--- config.mk ---
export PLATFORM = ihp-sg13g2
export DESIGN_NAME = neopix_frame_sched_flat
export DESIGN_NICKNAME = d
export VERILOG_FILES = /design/src/rtl/neopix_frame_sched_pkg.sv /design/src/rtl/neopix_frame_sched_if.sv /design/src/rtl/neopix_frame_sched_timer.sv /design/src/rtl/neopix_frame_sched.sv /design/src/flat_wrapper.sv
export SDC_FILE = /design/constraint.sdc
export NUM_CORES = 1
export LEC_CHECK = 0
export BUFFER_PORTS_ARGS = -buffer_cell sg13g2_buf_2
export CAP_MARGIN = 20
export CELL_PAD_IN_SITES_DETAIL_PLACEMENT = 1
export CELL_PAD_IN_SITES_GLOBAL_PLACEMENT = 2
export CORE_MARGIN = 24
export CORE_UTILIZATION = 37
export CTS_BUF_LIST = sg13g2_buf_8
export CTS_CLUSTER_SIZE = 6
export DETAILED_ROUTE_END_ITERATION = 7
export PLACE_DENSITY = 0.9
export SYNTH_ARGS = -nofsm -noshare
export SYNTH_HDL_FRONTEND = slang
export SYNTH_HIERARCHICAL = 1
export SYNTH_SLANG_ARGS = --single-unit
--- constraint.sdc ---
create_clock -name clk -period 3.29 [get_ports clk]
set_input_delay 0.329 -clock clk [delete_from_list [all_inputs] [get_ports clk]]
set_output_delay 0.329 -clock clk [all_outputs]
set_load 0.03 [all_outputs]
--- src/rtl/neopix_frame_sched_pkg.sv ---
// Shared constants for the two-channel neopixel frame scheduler: channel count,
// timing defaults, FSM state codes and the frame-level round-robin pick.
package neopix_pkg;

    localparam int NUM_CH             = 2;
    localparam int DEF_RESET_CYCLES   = 14000;
    localparam int DEF_TIMEOUT_CYCLES = 50000;

    typedef logic [1:0] state_t;

    localparam state_t ST_IDLE   = 2'd0;
    localparam state_t ST_STREAM = 2'd1;
    localparam state_t ST_DRAIN  = 2'd2;
    localparam state_t ST_LATCH  = 2'd3;

    // Only called with at least one request pending; a lone request always wins.
    function automatic logic rr_pick(input logic [NUM_CH-1:0] valid, input logic last_served);
        if (&valid) return ~last_served;
        return valid[1];
    endfunction

endpackage

--- src/rtl/neopix_frame_sched_if.sv ---
// Channel byte streams in, one shared encoder byte stream out.
// master = pixel sources plus encoder; slave = the scheduler.
interface neopix_frame_sched_if;
    import neopix_pkg::*;

    logic [NUM_CH-1:0][7:0] ch_data;
    logic [NUM_CH-1:0]      ch_valid;
    logic [NUM_CH-1:0]      ch_last;
    logic [NUM_CH-1:0]      ch_ready;
    logic [7:0]             enc_data;
    logic                   enc_valid;
    logic                   enc_ready;
    logic                   enc_busy;
    logic                   enc_sel;

    modport master (
        output ch_data, ch_valid, ch_last, enc_ready, enc_busy,
        input  ch_ready, enc_data, enc_valid, enc_sel
    );

    modport slave (
        input  ch_data, ch_valid, ch_last, enc_ready, enc_busy,
        output ch_ready, enc_data, enc_valid, enc_sel
    );

endinterface

--- src/rtl/neopix_frame_sched_timer.sv ---
// Loadable down-counter that parks at zero; shared between the in-frame idle
// timeout and the latch low period.
module neopix_cycle_timer #(
    parameter int WIDTH = 16
) (
    input  logic             clk,
    input  logic             rst,
    input  logic             load,
    input  logic [WIDTH-1:0] load_val,
    input  logic             en,
    output logic             done
);

    logic [WIDTH-1:0] count_q, count_d;

    // NOTE: count_d is given a default before any branch so this block stays purely combinational (no latch).
    always_comb begin
        count_d = count_q;
        if (load) begin
            count_d = load_val;
        end else if (en && (count_q != '0)) begin
            count_d = count_q - WIDTH'(1);
        end
    end

    // NOTE: registered state is only ever updated with non-blocking assignments.
    always_ff @(posedge clk or posedge rst) begin
        if (rst) count_q <= '0;
        else     count_q <= count_d;
    end

    assign done = (count_q == '0);

endmodule

--- src/rtl/neopix_frame_sched.sv ---
// Frame-level round-robin scheduler sharing one neopixel encoder between two
// pixel streams, with an in-frame idle timeout and a latch low period per frame.
module neopix_frame_sched
    import neopix_pkg::*;
#(
    parameter int RESET_CYCLES   = DEF_RESET_CYCLES,
    parameter int TIMEOUT_CYCLES = DEF_TIMEOUT_CYCLES
) (
    input  logic                     clk,
    input  logic                     rst,
    neopix_frame_sched_if.slave      bus,
    output logic                     busy,
    output logic [NUM_CH-1:0]        timeout_err
);

    localparam int CNT_MAX = (RESET_CYCLES > TIMEOUT_CYCLES) ? RESET_CYCLES : TIMEOUT_CYCLES;
    localparam int CNT_W   = $clog2(CNT_MAX + 1);
    localparam logic [CNT_W-1:0] TO_LOAD    = CNT_W'(TIMEOUT_CYCLES - 1);
    localparam logic [CNT_W-1:0] LATCH_LOAD = CNT_W'(RESET_CYCLES - 1);

    state_t            state_q, state_d;
    logic              grant_q, grant_d;
    logic              last_q,  last_d;
    logic [NUM_CH-1:0] err_q,   err_d;

    logic              timer_load, timer_en, timer_done;
    logic [CNT_W-1:0]  timer_val;
    logic              in_stream, g_valid, accept;
    logic [NUM_CH-1:0] ready_vec;

    assign in_stream = (state_q == ST_STREAM);
    assign g_valid   = bus.ch_valid[grant_q];
    assign accept    = in_stream & g_valid & bus.enc_ready;

    always_comb begin
        state_d    = state_q;
        grant_d    = grant_q;
        last_d     = last_q;
        err_d      = err_q;
        timer_load = 1'b0;
        timer_en   = 1'b0;
        timer_val  = '0;
        case (state_q)
            ST_IDLE: begin
                if (|bus.ch_valid) begin
                    grant_d    = rr_pick(bus.ch_valid, last_q);
                    state_d    = ST_STREAM;
                    timer_load = 1'b1;
                    timer_val  = TO_LOAD;
                end
            end
            ST_STREAM: begin
                timer_en = 1'b1;
                // An accepted byte outranks a timeout expiring in the same cycle.
                if (accept) begin
                    timer_load = 1'b1;
                    timer_val  = TO_LOAD;
                    if (bus.ch_last[grant_q]) state_d = ST_DRAIN;
                end else if (timer_done) begin
                    err_d[grant_q] = 1'b1;
                    state_d        = ST_DRAIN;
                end
            end
            ST_DRAIN: begin
                if (!bus.enc_busy) begin
                    state_d    = ST_LATCH;
                    timer_load = 1'b1;
                    timer_val  = LATCH_LOAD;
                end
            end
            ST_LATCH: begin
                timer_en = 1'b1;
                if (timer_done) begin
                    state_d = ST_IDLE;
                    last_d  = grant_q;
                end
            end
            default: state_d = ST_IDLE;
        endcase
    end

    always_ff @(posedge clk or posedge rst) begin
        if (rst) begin
            state_q <= ST_IDLE;
            grant_q <= 1'b0;
            last_q  <= 1'b1;
            err_q   <= '0;
        end else begin
            state_q <= state_d;
            grant_q <= grant_d;
            last_q  <= last_d;
            err_q   <= err_d;
        end
    end

    neopix_cycle_timer #(.WIDTH(CNT_W)) u_timer (
        .clk      (clk),
        .rst      (rst),
        .load     (timer_load),
        .load_val (timer_val),
        .en       (timer_en),
        .done     (timer_done)
    );

    always_comb begin
        ready_vec = '0;
        if (in_stream) ready_vec[grant_q] = bus.enc_ready & g_valid;
    end

    assign bus.ch_ready  = ready_vec;
    assign bus.enc_valid = in_stream & g_valid;
    assign bus.enc_data  = in_stream ? bus.ch_data[grant_q] : 8'h00;
    assign bus.enc_sel   = grant_q;
    assign busy          = (state_q != ST_IDLE);
    assign timeout_err   = err_q;

endmodule

--- src/flat_wrapper.sv ---
// flat-port wrapper written by rule: the top's interface ports become plain ports
module neopix_frame_sched_flat import neopix_pkg::*;
#(
    parameter int RESET_CYCLES   = DEF_RESET_CYCLES,
    parameter int TIMEOUT_CYCLES = DEF_TIMEOUT_CYCLES
)
  (clk, rst, busy, timeout_err, bus_ch_data, bus_ch_valid, bus_ch_last, bus_enc_ready, bus_enc_busy, bus_ch_ready, bus_enc_data, bus_enc_valid, bus_enc_sel);
  neopix_frame_sched_if bus_i ();
  input  logic clk;
  input  logic rst;
  output logic busy;
  output logic [NUM_CH-1:0] timeout_err;
  input wire logic [$bits(bus_i.ch_data)-1:0] bus_ch_data;
  input wire logic [$bits(bus_i.ch_valid)-1:0] bus_ch_valid;
  input wire logic [$bits(bus_i.ch_last)-1:0] bus_ch_last;
  input wire logic [$bits(bus_i.enc_ready)-1:0] bus_enc_ready;
  input wire logic [$bits(bus_i.enc_busy)-1:0] bus_enc_busy;
  output wire logic [$bits(bus_i.ch_ready)-1:0] bus_ch_ready;
  output wire logic [$bits(bus_i.enc_data)-1:0] bus_enc_data;
  output wire logic [$bits(bus_i.enc_valid)-1:0] bus_enc_valid;
  output wire logic [$bits(bus_i.enc_sel)-1:0] bus_enc_sel;
  assign bus_i.ch_data = bus_ch_data;
  assign bus_i.ch_valid = bus_ch_valid;
  assign bus_i.ch_last = bus_ch_last;
  assign bus_i.enc_ready = bus_enc_ready;
  assign bus_i.enc_busy = bus_enc_busy;
  assign bus_ch_ready = bus_i.ch_ready;
  assign bus_enc_data = bus_i.enc_data;
  assign bus_enc_valid = bus_i.enc_valid;
  assign bus_enc_sel = bus_i.enc_sel;
  neopix_frame_sched #(.RESET_CYCLES(RESET_CYCLES), .TIMEOUT_CYCLES(TIMEOUT_CYCLES)) u_core (.clk(clk), .rst(rst), .bus(bus_i), .busy(busy), .timeout_err(timeout_err));
endmodule
### Word level (Yosys, flattened, before mapping)

Cells that the tools add are included.

| word-level totals | value |
|---|---|
| bits in registers | 22 |
| output and inout port bits | 15 |
| word-level logic and storage cells | 70 |

| cells by class | value |
|---|---|
| $add $sub $neg | 1 |
| $lt $le $gt $ge | 2 |
| equal/unequal tests | 8 |
| muxes and demuxes | 33 |
| bitwise operators | 7 |
| reductions and logical operators | 14 |

Operator list:

| cell | count |
|---|---|
| two-way mux 16 bit | 4 |
| one-hot mux 16 bit (3 select lines) | 1 |
| two-way mux 8 bit | 3 |
| logical NOT 16 bit | 1 |
| nonzero test 16 bit | 1 |
| subtractor 16 x 1 -> 16 bit, second input constant | 1 |
| two-way mux 1 bit | 14 |
| two-way mux 14 bit | 1 |
| two-way mux 2 bit | 7 |
| one-hot mux 2 bit (4 select lines) | 1 |
| AND reduction 2 bit | 3 |
| AND reduction 5 bit | 1 |
| == test 2 bit, second input constant | 2 |
| != test 2 x 1 -> 1 bit, second input constant | 2 |
| nonzero test 2 bit | 2 |
| OR reduction 2 bit | 2 |
| bitwise AND 1 bit | 3 |
| != test 3 x 2 -> 1 bit, second input constant | 1 |
| != test 3 bit, second input constant | 1 |
| one-hot mux 1 bit (3 select lines) | 1 |
| AND reduction 3 bit | 1 |
| bitwise AND 2 bit | 1 |
| == test 2 x 1 -> 1 bit, second input constant | 1 |
| logical AND 1 bit | 2 |
| 7 further kinds | 8 |

### Longest topological paths before layout

| depth | value |
|---|---|
| depth in word-level cells | 7 |
| mapped depth | 9 |

### By module

Netlist, hierarchy kept.

Modules (own cells, without submodules):

| module | instances | cells each | area an instance (um2) | seq. area each (um2) |
|---|---|---|---|---|
| neopix_cycle_timer | 1 | 106 | 1716.4 | 783.8 |
| neopix_frame_sched | 1 | 70 | 869.1 | 293.9 |

### Least setup slack after synthesis

OpenSTA, ideal clock, no wires.

| timing | value |
|---|---|
| path kind | register to register |
| start | register u_core.grant_q (netlist: u_core/bus.enc_sel) |
| end | register u_core.u_timer.count_q[6] |
| setup time | 0.132 ns |
| arrival time | 1.322 ns |
| required time | 3.158 ns |
| setup slack | 1.836 ns |
| stages on the path, launching flop included | 9 |
| buffers on the path | 3 |
| path through | dfrbpq_1 -> buf_8 -> mux2_2 -> nand2_1 -> a21oi_1 -> or2_1 -> buf_1 -> buf_1 -> a22oi_1 |

| between the ends | value |
|---|---|
| cells in the longest elaborated chain, start to end | 7 |
| elaborated cells on any way between the ends | 10 |
| those cells by class | 7 x mux; 2 x bitwise; 1 x reduce/logical |

RTL lines:

| what | RTL line | RTL |
|---|---|---|
| from (decl) | neopix_frame_sched.sv:22 | `logic grant_q, grant_d;` |
| from (signal assigned) | neopix_frame_sched.sv:90 | `grant_q <= grant_d;` |
| two-way mux 1 bit (not written as such) (*) (2 in a row) | neopix_frame_sched.sv:32 | `assign g_valid = bus.ch_valid[grant_q];` |
| bitwise AND 1 bit (*) (2 in a row) | neopix_frame_sched.sv:33 | `assign accept = in_stream & g_valid & bus.enc_ready;` |
| two-way mux 1 bit (*) | neopix_frame_sched.sv:55 | `if (accept) begin` |
| one-hot mux 1 bit (3 select lines) (*) | neopix_frame_sched.sv:43 | `case (state_q)` |
| named net u_core.timer_load | neopix_frame_sched.sv:26 | `logic timer_load, timer_en, timer_done;` |
| two-way mux 16 bit or nonzero test 2 bit (tied branches) | - |  |
| to (signal assigned) | neopix_frame_sched_timer.sv:29 | `else count_q <= count_d;` |
| to (decl) | neopix_frame_sched_timer.sv:14 | `logic [WIDTH-1:0] count_q, count_d;` |

The timed path passes the listed nets; every way through them passes the cells marked *. The select of a mux whose other input is x is not followed.
A chain may end at the register's enable or synchronous reset.

### Worst setup path in the final report

| timing | value |
|---|---|
| start | register u_core.state_q[1] |
| end | register u_core.u_timer.count_q[2] |

| between the ends | value |
|---|---|
| cells in the longest elaborated chain, start to end | 6 |
| elaborated cells on any way between the ends | 15 |
| those cells by class | 3 x eq/ne; 6 x mux; 2 x bitwise; 4 x reduce/logical |

RTL lines:

| what | RTL line | RTL |
|---|---|---|
| from (decl) | neopix_frame_sched.sv:21 | `state_t state_q, state_d;` |
| from (signal assigned) | neopix_frame_sched.sv:89 | `state_q <= state_d;` |
| == test 2 x 1 -> 1 bit | neopix_frame_sched.sv:31, neopix_frame_sched.sv:43 |  |
| bitwise AND 1 bit (2 in a row) | neopix_frame_sched.sv:33 |  |
| two-way mux 1 bit | neopix_frame_sched.sv:55 |  |
| one-hot mux 1 bit (3 select lines) (*) | neopix_frame_sched.sv:43 |  |
| named net u_core.timer_load | neopix_frame_sched.sv:26 |  |
| two-way mux 16 bit or nonzero test 2 bit (tied branches) | - |  |

The timed path passes the listed nets; every way through them passes the cells marked *.

==> reports/qor.yml <==
outcome:
  outcome: "completed"
yosys:
  synth_xor_area_share_pct: 5.61
  synth_comb_area_leader: "simple AND/OR/NAND/NOR gates"
  synth.area.mux_share_pct: 5.68
  syn_inst: 176
  syn_area_mm2: 0.00259
  synth-simple-area-share_pct: 26.6
  syn_area_per_cell_um2: 14.7
  synth_compound_area_share_pct: 14.2
  yosys_register_bits: 22
  synthDistinctLibCells: 33
  yosysWarnings: 5
  ys_seq_area_share_pct: 41.7
sta:
  period_needed_ns: 1.69
  drv_fanout: 0
  hold_viol_final: 0
  fmax_mhz: 590
  setup-violations-final: 0
  slew_violations: 0
  setup_tns_ns: 0
  period_share_pct: 51.5
  clock_skew_ns: 0.00271
  rsz0062_at_grt: "false"
  tightest_slew_ns: 0.438
  worst_slack_ns: 1.60
  slew_headroom_pct: 82.5
  holdWs_ns: 0.284
finish:
  n_fill_cell: 494
  stdcell_count: 227
  nNetsFinal: 251
  register_area_mm2: 0.00108
  multi_input_area_mm2: 0.00135
  area_growth_pct: 18.8
  drive_gt1_share_pct: 22.0
  num_antenna_cells: 0
  final_cell_area_mm2: 0.00307
place:
  post-place-ws_ns: 1.57
  port_buffers: 38
  placed_cells: 220
  placed_area_mm2: 0.00294
  gp_congestion: 0.493
  dp_hpwl_um: 5090
power:
  power_density_mw_per_mm2: 419
  leakage_nw: 211
  ir_worst_vdd_v: 0.00188
setup_path:
  worst-setup-path-type: "register to register"
  cp_max_fo: 8
  endpoint: "u_core/u_timer/count_q[2]"
  cp_slowest_cell: "nor3_1"
  crit_path_start: "u_core/state_q[1]"
  cp_num_buf_inv: 3
  ff2ff_path_depth: 7
  worstPathCellList: "inv_1 > nor3_1 > or2_1 > buf_1 > buf_1 > mux2_1 > o21ai_1"
  reg2reg_from: "u_core/state_q[1]"
  crit_required_ns: 3.31
  critical_path.top_delay_family: "simple AND/OR/NAND/NOR gates"
  crit_path_start_kind: "register"
  cp.depth: 7
  reg2reg_to: "u_core/u_timer/count_q[2]"
  cpMostUsedCell: "buf_1"
  cp.arrival_ns: 1.71
  reg2reg_setup_slack_ns: 1.60
  crit_path_max_incr_delay_ns: 0.35
  cp-end-kind: "register"
run:
  drv_cap: 0
grt:
  grt_pass1_wl_um: 9490
  grt_antenna_before_repair: 0
  grt_max_degree: 9
  grt-ovfl-total: 0
  track_usage_pct: 4.87
  grt_pass1_vias: 1406
clock_tree:
  clkLatencyLatePin_ns: 0.14
  clkTransAtPathRegs_ns: 0.03
  ctsLongestPathBuffers: 2
  cts_resized: 0
  ctsHtreeMaxLevel: 2
  cts_setup_buffers: 0
  hold_buffers: 0
  cts-buffers-inserted: 5
  cts_tree: "built"
  cts_sinks: 22
  cts_root_buf: "buf_8"
floorplan:
  io_pins: 39
  die_w_um: 132
  taps: 0
  die_y_um: 132
  std_cell_rows: 21
  start_util_pct: 39.0
  die_area_mm2: 0.0173
  coreArea_mm2: 0.00663
min_path:
  hold_path.class: "register to register"
routing:
  vias: 1382
  drt_iter0_drc: 69
  drc: 0
  via_per_inst: 6.09
  wl_per_cell_um: 26.7
  dr.pass1.iters: 4
  ant_nets: 0
  drt_wl_total_um: 6070
-- kinds of logic (layout without fill, tap and decap cells) --
family | Yosys count | in the layout
and+or+nand+nor | 75 | 75
xor gates and xnor gates | 10 | 10
AOI/OAI and AO/OA | 40 | 40
muxes | 8 | 8
other | 1 | 2
buffers and inverters | 20 | 70
DFF | 22 | 22
-- worst register-to-register path: cells and delay by family (launching register included) --
kind / cells / stage delay [ns]
buffers and inverters: 3 / 0.48
multiplexers: 1 / 0.20
AND/OR/NAND/NOR: 2 / 0.60
AO/OA/AOI/OAI: 1 / 0.04
flip-flops: 1 / 0.25
-- through the flow --
stage | total power [mW] | util, %
CTS | 1.29 | 46.3
global route | 1.37 | 46.3
floorplan | 0.960 | -
finish | 1.29 | 46.3
global placement | 1.08 | 44.4
detailed placement | 1.11 | 44.4
-- registers in the layout, indices dropped and copies added (netlist names) --
| register | flops |
|---|---|
| u_core/u_timer/count_q | 16 |
| u_core/state_q | 2 |
| u_core/timeout_err | 2 |
| u_core/bus.enc_sel | 1 |
| u_core/last_q | 1 |
-- cell usage after synthesis (all sizes together) --
cell type | number | area, um2
a21o | 1 | 12.7
a21oi | 13 | 118
a22oi | 1 | 10.8
and2 | 2 | 18.1
and4 | 3 | 45.4
buf | 7 | 81.6
dfrbpq | 22 | 1080
inv | 13 | 70.8
mux2 | 8 | 147
nand2 | 31 | 225
nand2b | 3 | 32.7
nand3 | 6 | 54.4
nand4 | 3 | 32.7
nor2 | 9 | 65.3
nor2b | 2 | 21.8
nor3 | 3 | 27.2
nor4 | 5 | 65.3
o21ai | 25 | 227
or2 | 3 | 29.0
or3 | 2 | 27.2
or4 | 3 | 43.5
tielo | 1 | 7.26
xnor2 | 5 | 72.6
xor2 | 5 | 72.6
-- power breakdown --
part	internal (mW)	switching, mW	total, mW
Combinational	0.216	0.319	0.535
Clock	0.114	0.0696	0.184
Sequential	0.504	0.0664	0.570
-- worst min path at each step --
stage,cells after the start,from,end,slack [ns]
floorplan,2,u_core/last_q,u_core/last_q,0.26
global placement,2,u_core/timeout_err[1],u_core/timeout_err[1],0.27
detailed placement,2,u_core/timeout_err[0],u_core/timeout_err[0],0.28
CTS,2,u_core/timeout_err[0],u_core/timeout_err[0],0.29
global route,2,u_core/timeout_err[0],u_core/timeout_err[0],0.30
finish,2,u_core/timeout_err[0],u_core/timeout_err[0],0.28
-- final cells by class --
class                      instances  share of cell area, %
multi-input combinational        133                   43.9
inverter                          13                   2.30
tie                                2                  0.473
clock buffer                       5                   3.84
sequential                        22                   35.1
timing repair buffer              50                   14.1
clock inverter                     2                  0.354
-- routing by layer --
metal	GRT usage, %	vias up	wire length (um)
Metal1	-	721	-
Metal2	13.8	642	3670
Metal3	6.59	19	2310
Metal4	0	0	93
Metal5	0	-	0
-- cells in the final DEF (no fill, tap or decap), types with 2 or more instances in the layout --
| master | netlist | final |
|---|---|---|
| xnor2_1 | 5 | 5 |
| xor2_1 | 5 | 5 |
| nand4_1 | 3 | 3 |
| buf_1 | 4 | 12 |
| buf_2 | 0 | 38 |
| or2_1 | 2 | 2 |
| nor4_1 | 4 | 4 |
| nand2b_1 | 2 | 2 |
| and2_1 | 2 | 2 |
| tielo | 1 | 2 |
| nor3_1 | 3 | 3 |
| buf_8 | 1 | 5 |
| inv_1 | 13 | 15 |
| or4_1 | 3 | 3 |
| a21oi_1 | 13 | 13 |
| nand3_1 | 6 | 6 |
| nand2_1 | 31 | 31 |
| o21ai_1 | 25 | 25 |
| and4_1 | 2 | 2 |
| mux2_1 | 7 | 7 |
| nor2_1 | 9 | 9 |
| dfrbpq_1 | 22 | 22 |
No activity file was read; power rests on OpenSTA's default activity.
